$ cat src/rtl/axil_csr_bank.sv
// AXI4-Lite CSR bank: ap_ctrl_hs control with auto-restart, done/ready interrupts,
// host-writable OUT registers and read-only IN status registers.
module axil_csr_bank #(
  parameter int          AddrWidth = 12,
  parameter int          NumOut    = 2,
  parameter int          NumIn     = 1,
  parameter logic [31:0] OutReset  = 32'h0
) (
  input  logic                   clk,
  input  logic                   reset,
  input  logic [AddrWidth-1:0]   araddr,
  input  logic                   arvalid,
  output logic                   arready,
  output logic [31:0]            rdata,
  output logic [1:0]             rresp,
  output logic                   rvalid,
  input  logic                   rready,
  input  logic [AddrWidth-1:0]   awaddr,
  input  logic                   awvalid,
  output logic                   awready,
  input  logic [31:0]            wdata,
  input  logic [3:0]             wstrb,
  input  logic                   wvalid,
  output logic                   wready,
  output logic [1:0]             bresp,
  output logic                   bvalid,
  input  logic                   bready,
  output logic                   ap_start,
  input  logic                   ap_done,
  input  logic                   ap_ready,
  input  logic                   ap_idle,
  output logic                   interrupt,
  output logic [32*NumOut-1:0]   out_regs,
  input  logic [32*NumIn-1:0]    in_regs
);

  localparam int IdxW    = AddrWidth - 2;
  localparam int OutBase = 4;
  localparam int InBase  = OutBase + NumOut;
  localparam logic [IdxW-1:0] IdxCtrl = IdxW'(0);
  localparam logic [IdxW-1:0] IdxGier = IdxW'(1);
  localparam logic [IdxW-1:0] IdxIer  = IdxW'(2);
  localparam logic [IdxW-1:0] IdxIsr  = IdxW'(3);

  typedef enum logic {W_IDLE, W_RESP} wstate_t;
  typedef enum logic {R_IDLE, R_DATA} rstate_t;

  wstate_t wstate, wstate_n;
  rstate_t rstate, rstate_n;

  logic            aw_held, w_held, wr_commit, wr_hit;
  logic [IdxW-1:0] aw_idx, ar_idx;
  logic [31:0]     wdata_q;
  logic [3:0]      wstrb_q;
  logic            wr_ctrl, wr_gier, wr_ier, wr_isr;
  logic [NumOut-1:0] wr_out;
  logic            rd_accept, rd_ctrl, rd_err;
  logic [31:0]     rd_data;
  logic            done_bit, ready_bit, auto_restart, gier;
  logic [1:0]      ier, isr, isr_n;
  logic [31:0]     out_q [NumOut];
  logic            unused_addr_lsbs;

  assign unused_addr_lsbs = ^{araddr[1:0], awaddr[1:0]};
  assign ar_idx = araddr[AddrWidth-1:2];

  // Write channel FSM
  always_ff @(posedge clk) begin
    if (reset) wstate <= W_IDLE;
    else       wstate <= wstate_n;
  end

  always_comb begin
    wstate_n = wstate;
    case (wstate)
      W_IDLE: if (aw_held && w_held) wstate_n = W_RESP;
      W_RESP: if (bready) wstate_n = W_IDLE;
    endcase
  end

  always_comb begin
    awready   = (wstate == W_IDLE) && !aw_held;
    wready    = (wstate == W_IDLE) && !w_held;
    bvalid    = (wstate == W_RESP);
    wr_commit = (wstate == W_IDLE) && aw_held && w_held;
  end

  // Each beat is parked until the response handshake retires the write.
  always_ff @(posedge clk) begin
    if (reset) begin
      aw_held <= 1'b0;
      w_held  <= 1'b0;
    end else if (bvalid && bready) begin
      aw_held <= 1'b0;
      w_held  <= 1'b0;
    end else begin
      if (awvalid && awready) aw_held <= 1'b1;
      if (wvalid && wready)   w_held  <= 1'b1;
    end
  end

  always_ff @(posedge clk) begin
    if (awvalid && awready) aw_idx <= awaddr[AddrWidth-1:2];
    if (wvalid && wready) begin
      wdata_q <= wdata;
      wstrb_q <= wstrb;
    end
  end

  always_comb begin
    wr_ctrl = wr_commit && (aw_idx == IdxCtrl);
    wr_gier = wr_commit && (aw_idx == IdxGier);
    wr_ier  = wr_commit && (aw_idx == IdxIer);
    wr_isr  = wr_commit && (aw_idx == IdxIsr);
    wr_hit  = (int'(aw_idx) < OutBase);
    wr_out  = '0;
    for (int i = 0; i < NumOut; i++) begin
      if (int'(aw_idx) == OutBase + i) begin
        wr_out[i] = wr_commit;
        wr_hit    = 1'b1;
      end
    end
  end

  always_ff @(posedge clk) begin
    if (reset)          bresp <= 2'b00;
    else if (wr_commit) bresp <= wr_hit ? 2'b00 : 2'b10;
  end

  // Read channel FSM
  always_ff @(posedge clk) begin
    if (reset) rstate <= R_IDLE;
    else       rstate <= rstate_n;
  end

  always_comb begin
    rstate_n = rstate;
    case (rstate)
      R_IDLE: if (arvalid) rstate_n = R_DATA;
      R_DATA: if (rready) rstate_n = R_IDLE;
    endcase
  end

  always_comb begin
    arready   = (rstate == R_IDLE);
    rvalid    = (rstate == R_DATA);
    rd_accept = (rstate == R_IDLE) && arvalid;
    rd_ctrl   = rd_accept && (ar_idx == IdxCtrl);
  end

  always_comb begin
    rd_data = 32'h0;
    rd_err  = 1'b1;
    case (ar_idx)
      IdxCtrl: begin
        rd_data = {24'h0, auto_restart, 3'b000, ready_bit, ap_idle, done_bit, ap_start};
        rd_err  = 1'b0;
      end
      IdxGier: begin rd_data = {31'h0, gier}; rd_err = 1'b0; end
      IdxIer:  begin rd_data = {30'h0, ier};  rd_err = 1'b0; end
      IdxIsr:  begin rd_data = {30'h0, isr};  rd_err = 1'b0; end
      default: ;
    endcase
    for (int i = 0; i < NumOut; i++) begin
      if (int'(ar_idx) == OutBase + i) begin
        rd_data = out_q[i];
        rd_err  = 1'b0;
      end
    end
    for (int j = 0; j < NumIn; j++) begin
      if (int'(ar_idx) == InBase + j) begin
        rd_data = in_regs[32*j +: 32];
        rd_err  = 1'b0;
      end
    end
  end

  // Snapshot at accept time, so a same-edge write is not visible in this read.
  always_ff @(posedge clk) begin
    if (rd_accept) begin
      rdata <= rd_data;
      rresp <= rd_err ? 2'b10 : 2'b00;
    end
  end

  always_comb begin
    isr_n = isr ^ (wr_isr ? wdata_q[1:0] : 2'b00);
    if (ap_done && ier[0])  isr_n[0] = 1'b1;
    if (ap_ready && ier[1]) isr_n[1] = 1'b1;
  end

  always_ff @(posedge clk) begin
    if (reset) begin
      ap_start     <= 1'b0;
      done_bit     <= 1'b0;
      ready_bit    <= 1'b0;
      auto_restart <= 1'b0;
      gier         <= 1'b0;
      ier          <= 2'b00;
      isr          <= 2'b00;
      interrupt    <= 1'b0;
      for (int i = 0; i < NumOut; i++) out_q[i] <= OutReset;
    end else begin
      ap_start  <= (ap_start && !(ap_ready && !auto_restart)) || (wr_ctrl && wdata_q[0]);
      done_bit  <= ap_done || (done_bit && !rd_ctrl);
      ready_bit <= ap_ready || (ready_bit && !rd_ctrl);
      if (wr_ctrl) auto_restart <= wdata_q[7];
      if (wr_gier && wstrb_q[0]) gier <= wdata_q[0];
      if (wr_ier && wstrb_q[0])  ier  <= wdata_q[1:0];
      isr       <= isr_n;
      interrupt <= gier && |(isr & ier);
      for (int i = 0; i < NumOut; i++)
        for (int k = 0; k < 4; k++)
          if (wr_out[i] && wstrb_q[k]) out_q[i][8*k +: 8] <= wdata_q[8*k +: 8];
    end
  end

  for (genvar g = 0; g < NumOut; g++) begin : g_out
    assign out_regs[32*g +: 32] = out_q[g];
  end

endmodule

$ cat config.mk
export PLATFORM = asap7
export DESIGN_NAME = axil_csr_bank
export DESIGN_NICKNAME = d
export VERILOG_FILES = /design/src/rtl/axil_csr_bank.sv
export SDC_FILE = /design/constraint.sdc
export NUM_CORES = 1
export LEC_CHECK = 0
export ABC_AREA = 1
export BUFFER_PORTS_ARGS = -buffer_cell BUFx2_ASAP7_75t_R
export CORE_ASPECT_RATIO = 1.1
export CORE_MARGIN = 1
export CORE_UTILIZATION = 54
export CORNER = TC
export DETAILED_ROUTE_END_ITERATION = 16
export GPL_ROUTABILITY_DRIVEN = 0
export PLACE_DENSITY = 0.92
export REMOVE_ABC_BUFFERS = 1
export SLEW_MARGIN = 40
export SYNTH_ARGS = -nofsm -noshare
export SYNTH_HDL_FRONTEND = slang
export SYNTH_SLANG_ARGS = --single-unit
$ cat constraint.sdc
# times in ps, capacitances in fF
create_clock -name clk -period 410 [get_ports clk]
set_clock_uncertainty 10 [all_clocks]
set_input_delay 20.5 -clock clk [delete_from_list [all_inputs] [get_ports clk]]
set_output_delay 20.5 -clock clk [all_outputs]
set_load 1 [all_outputs]
==> metrics.csv, run 1 <==
metric;value;unit
M3 Wirelength;1650;um
Sequential Area;46.1;sq um
WP data required;465;ps
CTS tree;done;
die height;16.6;um
Worst setup SP type;flop;
Max-Cap Viols;0;
sw frac;24.9;%
worst hold start;araddr[5];
leakage;139;nW
crit path DAT;415;ps
simple-gate share of the synthesized area;18.6;%
nets;1423;
Setup-failing EPs final;0;
adder-cell share of the synthesized area;0;%
IO Count;209;
maximum VDD drop;3980;uV
vias in the first global route;8535;
Critical Path Most Common Cell;NAND2x2;
Die ar.;253;sq um
compound-cell area share of the yosys netlist;28.4;%
critical path's largest stage delay;69;ps
crit-path cells;INVx3 > NAND2x2 > NOR2x2 > NAND2x2 > NOR2x2 > NAND2x2 > NAND2x2 > NOR2x2 > OAI21x1;
WL per Instance;2.09;um
Net Switching;0.000325;W
Num Clock Sinks;158;
I/O Buffers;202;
share of cells above drive strength 1;50.3;%
HP Class;in2reg;
Yosys reg bits;158;
worst r2r src;aw_idx[2];
slowest CP cell;NOR2x2;
Post-Synthesis Cells;790;
Slew @ Worst Pin;181;ps
synth unique cells;31;
CP Max Fanout;24;
Pint;0.000983;W
Ys Warns;1;
dpl ws;66.8;ps
Hold Slack;4.59;ps
Util after Layout;79.9;%
Worst-Skew Late Latency;85;ps
Total Routed Length;3010;um
Worst setup EP type;flop;
sequential power share;42.1;%
Max Slew Vio Count;0;
largest family of logic cells by synthesized area;compound AO/OA/AOI/OAI gates;
XOR/XNOR share of the synthesized area;0.307;%
root buffer cell;BUFx4;
Rel. slew slack;43.4;%
number of routed nets with antenna violations;0;
sequential share of the synthesized area;44.1;%
ys flop type;DFFHQNx1;
Filler Cells Inserted;674;
worst-case clock buffer depth;2;
Core Region;189;sq um
Post-Syn Area;104;sq um
Syn Area/Cell;0.132;sq um
vias per cell;6.55;
hpwl dp;1690;um
clock network fraction of design power;39.0;%
outcome;finished, final reports clean;
Chip Width;15.3;um
f_max;2.78;GHz
final hold vios;0;
Initial Utilization;55.2;%
first-pass GRT wire length;4150;um
crit path from;aw_idx[2];
H-tree depth;4;
Ant. Diodes;0;
initial DRC count;172;
DRC violations left;0;
CTS clk-pin slew, worst paths;17;ps
GRT Total Usage;12.9;%
final instance area;151;sq um
dpl cell area;120;sq um
worst setup slack after layout;50.1;ps
total grt overflow;0;
Period minus WS final;360;ps
Area Growth Syn to Fin;44.9;%
wl on M2;907;um
row cnt;53;
drt first pass iters;4;
largest net degree at the start of global routing;38;
Pwr Density;8640;mW/mm^2
RSZ-0062 raised after global routing;false;
Comb pwr share;18.9;%
wire length on M4;291;um
post-cts resize count;0;
clock buffer count from CTS;17;
crit share post-route;87.8;%
area of the multi-input gates;49.5;sq um
DR vias;9431;
Async SR Flop Fraction;0;%
Crit Path Class;reg2reg;
-- state kept, by name, indices dropped and copies added (netlist names), 2 cells and up --
signal,cells
out_q,64
rdata,32
wdata_q,32
aw_idx,10
wstrb_q,4
ier,2
isr,2
-- metal layers --
layer  up-vias  part of all wire (%)  global-route usage (%)
M6           4                     0                       0
M7           -                  0.17                       0
M4         190                   9.7                    4.47
M3         681                    55                    28.5
M5           4                   5.1                    4.70
M2        4923                    30                    24.5
M1        3629                     -                       -
-- power groups by stage --
stage	clock network, W	logic (W)	registers, W
floorplan	0	0.000122	0.000559
global placement	0	0.000163	0.000562
detailed placement	0	0.000165	0.000563
CTS	0.000510	0.000218	0.000550
global route	0.000524	0.000256	0.000553
finish	0.000510	0.000247	0.000551
-- logic make-up after synthesis --
family                 Yosys count
buffers and inverters          170
other                            1
XOR/XNOR                         2
AND/OR/NAND/NOR                206
AO/OA/AOI/OAI                  253
flip-flops                     158
-- critical path, delay by kind of cell (launching register included) --
family | cells | cell delay, ps
DFF | 1 | 67
AOI/OAI and AO/OA | 1 | 28
and+or+nand+nor | 7 | 203
buffers and inverters | 1 | 15
-- worst paths after layout --
| kind | endpoint | slack [ps] | depth (start not counted) |
|---|---|---|---|
| worst max register to register | out_q[0][23] | 50 | 9 |
| worst max-delay path | out_q[0][23] | 50 | 9 |
| worst min-delay path | rresp[1] | 5 | 5 |
| worst min register to register | out_q[1][14] | 42 | 1 |
-- cell usage in the layout (no fill, tap or decap), types with 11 or more instances in the layout --
| master | Yosys | final |
|---|---|---|
| NOR2x1 | 76 | 76 |
| NAND2x2 | 11 | 11 |
| AOI21x1 | 16 | 16 |
| INVx1 | 133 | 131 |
| AOI22x1 | 54 | 54 |
| AO21x1 | 58 | 58 |
| OAI22x1 | 26 | 26 |
| AND2x2 | 13 | 13 |
| OR2x2 | 16 | 16 |
| OA21x2 | 39 | 39 |
| BUFx10 | 0 | 19 |
| BUFx2 | 31 | 538 |
| OAI21x1 | 56 | 56 |
| NAND2x1 | 64 | 64 |
| DFFHQNx1 | 158 | 158 |
-- cell usage after synthesis, types with 3 or more instances --
library cell | instances | share of area, %
DFFHQNx1 | 158 | 44
INVx1 | 133 | 5.6
NOR2x1 | 76 | 6.4
NAND2x1 | 64 | 5.4
AO21x1 | 58 | 4.9
OAI21x1 | 56 | 6.3
AOI22x1 | 54 | 7.5
OA21x2 | 39 | 3.8
BUFx2 | 31 | 2.2
OAI22x1 | 26 | 3.6
AOI21x1 | 16 | 1.8
OR2x2 | 16 | 1.3
AND2x2 | 13 | 1.1
NAND2x2 | 11 | 1.5
AND3x1 | 8 | 0.67
NOR2x2 | 6 | 0.84
OR3x1 | 3 | 0.25
-- area by class of cell --
class	count	area share (%)
clock buffers	28	4.25
repair buffers	546	26.4
multi-input cells	461	32.7
inverters	135	3.95
well taps	106	2.04
clock inverters	3	0.145
tie cells	2	0.0578
flip-flops and latches	158	30.4
-- stage by stage --
stage	setup TNS [ps]	power, W	cells
finish	0	0.00131	1439
global route	0	0.00133	1439
CTS	0	0.00128	1330
detailed placement	0	0.000728	1074
global placement	0	0.000725	1074
floorplan	-452	0.000682	756
-- what timing repair did --
action                    4_1_cts  5_1_grt
hold endpoints to repair       88       64
setup buffers                   0        0
hold buffers                  225      109
No activity file was read; power rests on OpenSTA's default activity.
==> run 2, diff against run 1 <==
Settings changed: CORE_UTILIZATION 54 to 50, CTS_BUF_LIST set to BUFx8_ASAP7_75t_R, PLACE_DENSITY 0.92 to 0.87.
==> run 2 against run 1 <==
  * Non-clock buffer count down 137
  * Via count down 12%
  * Clock-buffer cell count down 7
  * Design area down 7.7%
  * Highest routed layer is now M5
  * Critical path type unchanged
  * Sequential share of layout area up 2.5 points
==> metrics.csv, run 2 (synthesis results as in run 1) <==
metric;value;unit
Chip Width;15.8;um
die height;17.2;um
Hold Slack;2.27;ps
nets;1286;
Rel. slew slack;42.2;%
root buffer cell;BUFx8;
vias per cell;6.39;
Util after Layout;68.6;%
share of cells above drive strength 1;44.5;%
Ant. Diodes;0;
total grt overflow;0;
Power Total;0.00111;W
worst reg-to-reg setup slack;50;ps
Die ar.;271;sq um
WP data required;446;ps
initial DRC count;178;
Comb pwr share;18.7;%
Area Growth Syn to Fin;33.8;%
clock network fraction of design power;31.9;%
Worst-Skew Late Latency;64;ps
number of routed nets with antenna violations;0;
first-pass GRT wire length;4070;um
row cnt;55;
Period minus WS final;360;ps
Core Region;204;sq um
DR vias;8339;
Total Routed Length;2600;um
commonest non-fill, non-tap cells in the layout;BUFx2, DFFHQNx1, INVx1;
Pint;0.000805;W
Max Slew Vio Count;0;
largest net degree at the start of global routing;55;
Filler Cells Inserted;906;
Crit Path Class;reg2reg;
Worst setup SP type;flop;
final hold vios;0;
HP Class;in2reg;
most common cell after layout, fill and taps aside;BUFx2;
CP Max Fanout;24;
TNS Setup;0;ps
CTS tree;done;
IO Count;209;
Slew @ Worst Pin;185;ps
hpwl dp;1700;um
outcome;finished, final reports clean;
CTS clk-pin slew, worst paths;19;ps
clock buffer count from CTS;17;
crit share post-route;87.8;%
crit path DAT;396;ps
largest reg by FF count;out_q;
I/O Buffers;202;
max FFs per register;64;
sequential power share;49.4;%
Initial Utilization;51.3;%
leakage;125;nW
GRT Total Usage;11.7;%
slowest CP cell;NOR2x2;
Largest regs;out_q (64), rdata (32), wdata_q (32);
Worst setup EP type;flop;
drt first pass iters;4;
Critical Path Most Common Cell;NAND2x2;
Net Switching;0.000306;W
area of the multi-input gates;49.5;sq um
vias in the first global route;8230;
Max-Cap Viols;0;
crit-path cells;INVx3 > NAND2x2 > NOR2x2 > NAND2x2 > NOR2x2 > NAND2x2 > NAND2x2 > NOR2x2 > OAI21x1;
f_max;2.78;GHz
post-cts resize count;0;
Num Clock Sinks;158;
RSZ-0062 raised after global routing;false;
Setup-failing EPs final;0;
DRC violations left;0;
H-tree depth;4;
critical path's largest stage delay;74;ps
maximum VDD drop;3690;uV
Pwr Density;7950;mW/mm^2
Sequential Area;46.1;sq um
sw frac;27.5;%
worst-case clock buffer depth;2;
WL per Instance;1.99;um
run 2: cell types whose count changed in the layout (fill, tap and decap cells not counted), moves of 2 or more:
cell,before,now
BUFx2,538,398
BUFx8,0,21
BUFx10,19,1
BUFx24,5,0
BUFx3,9,6
INVx2,3,6
BUFx6f,1,3
INVx5,0,2
run 2: stage by stage:
stage | cell area (sq um) | setup slack (ps) | instances
finish | 140 | 50.1 | 1306
global route | 140 | 37.1 | 1306
CTS | 139 | 55.6 | 1296
detailed placement | 120 | 62.5 | 1077
global placement | 120 | 65.6 | 1077
floorplan | 102 | -24.1 | 756
run 2: layout make-up:
type	instances	area share, %
Tie cell	2	0.0626
Sequential cell	158	33.0
Inverter	135	4.28
Clock inverter	10	0.553
Clock buffer	21	2.63
Tap cell	110	2.30
Timing Repair Buffer	409	21.8
Multi-Input combinational cell	461	35.4
run 2: routing by layer:
layer  vias to the layer above  share of wire, %  wire length (um)  GRT usage [%]
M6                           0                 0                 0              0
M1                        3355                 -                 -              -
M4                         152               9.9               257           3.97
M3                         542                53              1370           26.3
M7                           -                 0                 0              0
M5                           0               4.7               123           3.76
M2                        4290                33               847           22.7
run 2: critical path: cells and delay by family, from the launching register on:
kind | cells | cell delay, ps
AND/OR/NAND/NOR | 7 | 209
flip-flops | 1 | 68
AO/OA/AOI/OAI | 1 | 27
buffers and inverters | 1 | 16
run 2: worst paths after layout:
kind	start	endpoint	cells past startpoint
max	aw_idx[2]	out_q[0][23]	9
min	wstrb[3]	wstrb_q[3]	4
max reg2reg	aw_idx[2]	out_q[0][23]	9
min reg2reg	out_q[1][29]	out_q[1][29]	1
run 2: power by group through the flow:
stage	registers, W	logic, W	clock network (W)
2_1_floorplan	0.000559	0.000122	0
3_3_place_gp	0.000563	0.000164	0
3_5_place_dp	0.000563	0.000165	0
4_1_cts	0.000548	0.000200	0.000356
5_1_grt	0.000550	0.000218	0.000369
6_report	0.000549	0.000208	0.000354
run 2: what timing repair did:
| action | CTS | global route |
|---|---|---|
| hold endpoints to repair | 87 | 8 |
| setup buffers | 0 | 0 |
| hold buffers | 188 | 8 |
==> run 3, diff against run 2 <==
Settings changed: PLACE_DENSITY 0.87 to 0.9.
Clock period 410 ps to 290 ps, I/O delays scaled along.
==> run 3 against run 2 <==
  * Global-route usage rose by 0.45 points
  * Wire length rose by 6.2%
  * Fmax rose by 27%
  * Combinational power rose by 63%
  * Highest routed layer unchanged
  * Total power rose by 45%
  * Clock-buffer cell count fell by 2
  * Flip-flop and latch count did not move
  * Die area did not move
  * Setup slack got worse by 44 ps
  * Critical endpoint is now out_q[0][12]
  * First-iteration DRC count fell by 11%
==> metrics.csv, run 3 (synthesis results as in run 1) <==
metric;value;unit
first-pass GRT wire length;4230;um
crit share post-route;97.8;%
clock network fraction of design power;31.0;%
Pint;0.00115;W
dpl ws;6.73;ps
worst-case clock buffer depth;2;
max FFs per register;64;
Total Routed Length;2760;um
nets;1366;
Rel. slew slack;67.0;%
Hold Slack;0.250;ps
initial DRC count;158;
hpwl dp;1770;um
leakage;135;nW
number of routed nets with antenna violations;0;
Worst-Skew Late Latency;67;ps
CP Max Fanout;16;
CTS tree;done;
maximum VDD drop;4200;uV
Core Region;204;sq um
outcome;finished, final reports clean;
final hold vios;0;
vias in the first global route;8694;
Setup-failing EPs final;0;
Layout Cells excl Fill;1387;
Pwr Density;11000;mW/mm^2
DRC violations left;0;
Max Slew Vio Count;0;
Slew @ Worst Pin;106;ps
TNS Setup;0;ps
Crit Path Class;reg2reg;
GRT Total Usage;12.2;%
DR vias;8952;
Reg2Reg Depth;9;
vias per cell;6.45;
WL per Instance;1.99;um
Placed Cells;1106;
clock buffer count from CTS;17;
worst setup slack after layout;6.27;ps
IO Count;209;
commonest non-fill, non-tap cells in the layout;BUFx2, DFFHQNx1, INVx1;
root buffer cell;BUFx8;
R2R Path End;out_q[0][12];
CTS clk-pin slew, worst paths;22;ps
total grt overflow;0;
drt first pass iters;3;
die height;17.2;um
Num Clock Sinks;158;
largest reg by FF count;out_q;
worst reg-to-reg setup slack;6;ps
Chip Width;15.8;um
sequential power share;48.0;%
Largest regs;out_q (64), rdata (32), wdata_q (32);
Comb pwr share;21.0;%
Initial Utilization;51.3;%
Period minus WS final;284;ps
Critical Path End;out_q[0][12];
worst r2r src;aw_idx[4];
sw frac;28.5;%
largest net degree at the start of global routing;43;
Worst setup SP type;flop;
Worst setup EP type;flop;
crit path from;aw_idx[4];
I/O Buffers;202;
Net Switching;0.000459;W
crit path DAT;331;ps
HP Class;in2reg;
share of cells above drive strength 1;48.2;%
row cnt;55;
Max-Cap Viols;0;
Die ar.;271;sq um
f_max;3.52;GHz
Ant. Diodes;0;
Area Growth Syn to Fin;40.2;%
WP data required;337;ps
most common cell after layout, fill and taps aside;BUFx2;
H-tree depth;4;
-- run 3: cell types whose count changed in the layout (fill, tap and decap cells not counted), moves of 2 or more --
cell     before  now
NAND2x1      64   61
BUFx8        21   19
BUFx2       398  448
INVx2         6    4
INVx4         1    4
NAND2x2      11   14
BUFx6f        3    8
BUFx3         6   30
-- run 3: power by group through the flow --
stage | sequential [W] | clock, W | combinational, W
after floorplan | 0.000791 | 0 | 0.000173
after global routing | 0.000775 | 0.000519 | 0.000351
after detailed placement | 0.000793 | 0 | 0.000250
after global placement | 0.000792 | 0 | 0.000247
final | 0.000773 | 0.000499 | 0.000338
after CTS | 0.000772 | 0.000498 | 0.000322
-- run 3: how the worst min path moves through the flow --
stage	from	end	slack (ps)	cells past startpoint
after floorplan	reset	isr[0]	-0.8	1
after global placement	in_regs[28]	rdata[28]	29	3
after detailed placement	in_regs[11]	rdata[11]	29	3
after CTS	rready	rvalid	-33	3
after global routing	reset	bvalid	2	4
final	reset	bvalid	0.2	4
-- run 3: area by class of cell --
cell class	instances	area [sq um]
sequential	158	46.1
fill	878	57.2
multi-input combinational	461	49.7
tap	110	3.21
tie	2	0.0875
clock buffer	19	3.32
timing repair buffer	489	37.0
inverter	135	5.98
clock inverter	13	1.11
-- run 3: critical path: stages (launching register included) --
cell      delay, ps
DFFHQNx1         63
NAND2x1          25
NOR2x2           19
NAND2x2          21
NOR2x2           24
BUFx3            28
AOI21x1          14
BUFx6f           28
OR2x2            26
OAI21x1           9
-- run 3: through the flow --
| step | util [%] | instance area (sq um) | total power, W |
|---|---|---|---|
| after CTS | 71.0 | 145 | 0.00159 |
| after floorplan | - | 102 | 0.000963 |
| after global routing | 71.9 | 146 | 0.00165 |
| final | 71.9 | 146 | 0.00161 |
| after detailed placement | 60.6 | 123 | 0.00104 |
| after global placement | 60.6 | 123 | 0.00104 |
-- run 3: what timing repair did --
item                                   CTS  global route
setup buffers                            0             3
hold buffers                           228            18
endpoints found under the hold margin   87             9
setup endpoints to repair                0            39
gates resized for setup                  0             7
-- run 3: layer usage --
metal | wire (um) | part of all wire (%) | vias to the layer above | track usage [%]
M5 | 151 | 5.5 | 0 | 4.61
M7 | 0 | 0 | - | 0
M3 | 1490 | 54 | 564 | 27.4
M2 | 869 | 32 | 4695 | 23.0
M4 | 247 | 9.0 | 177 | 3.90
M6 | 0 | 0 | 0 | 0
M1 | - | - | 3516 | -
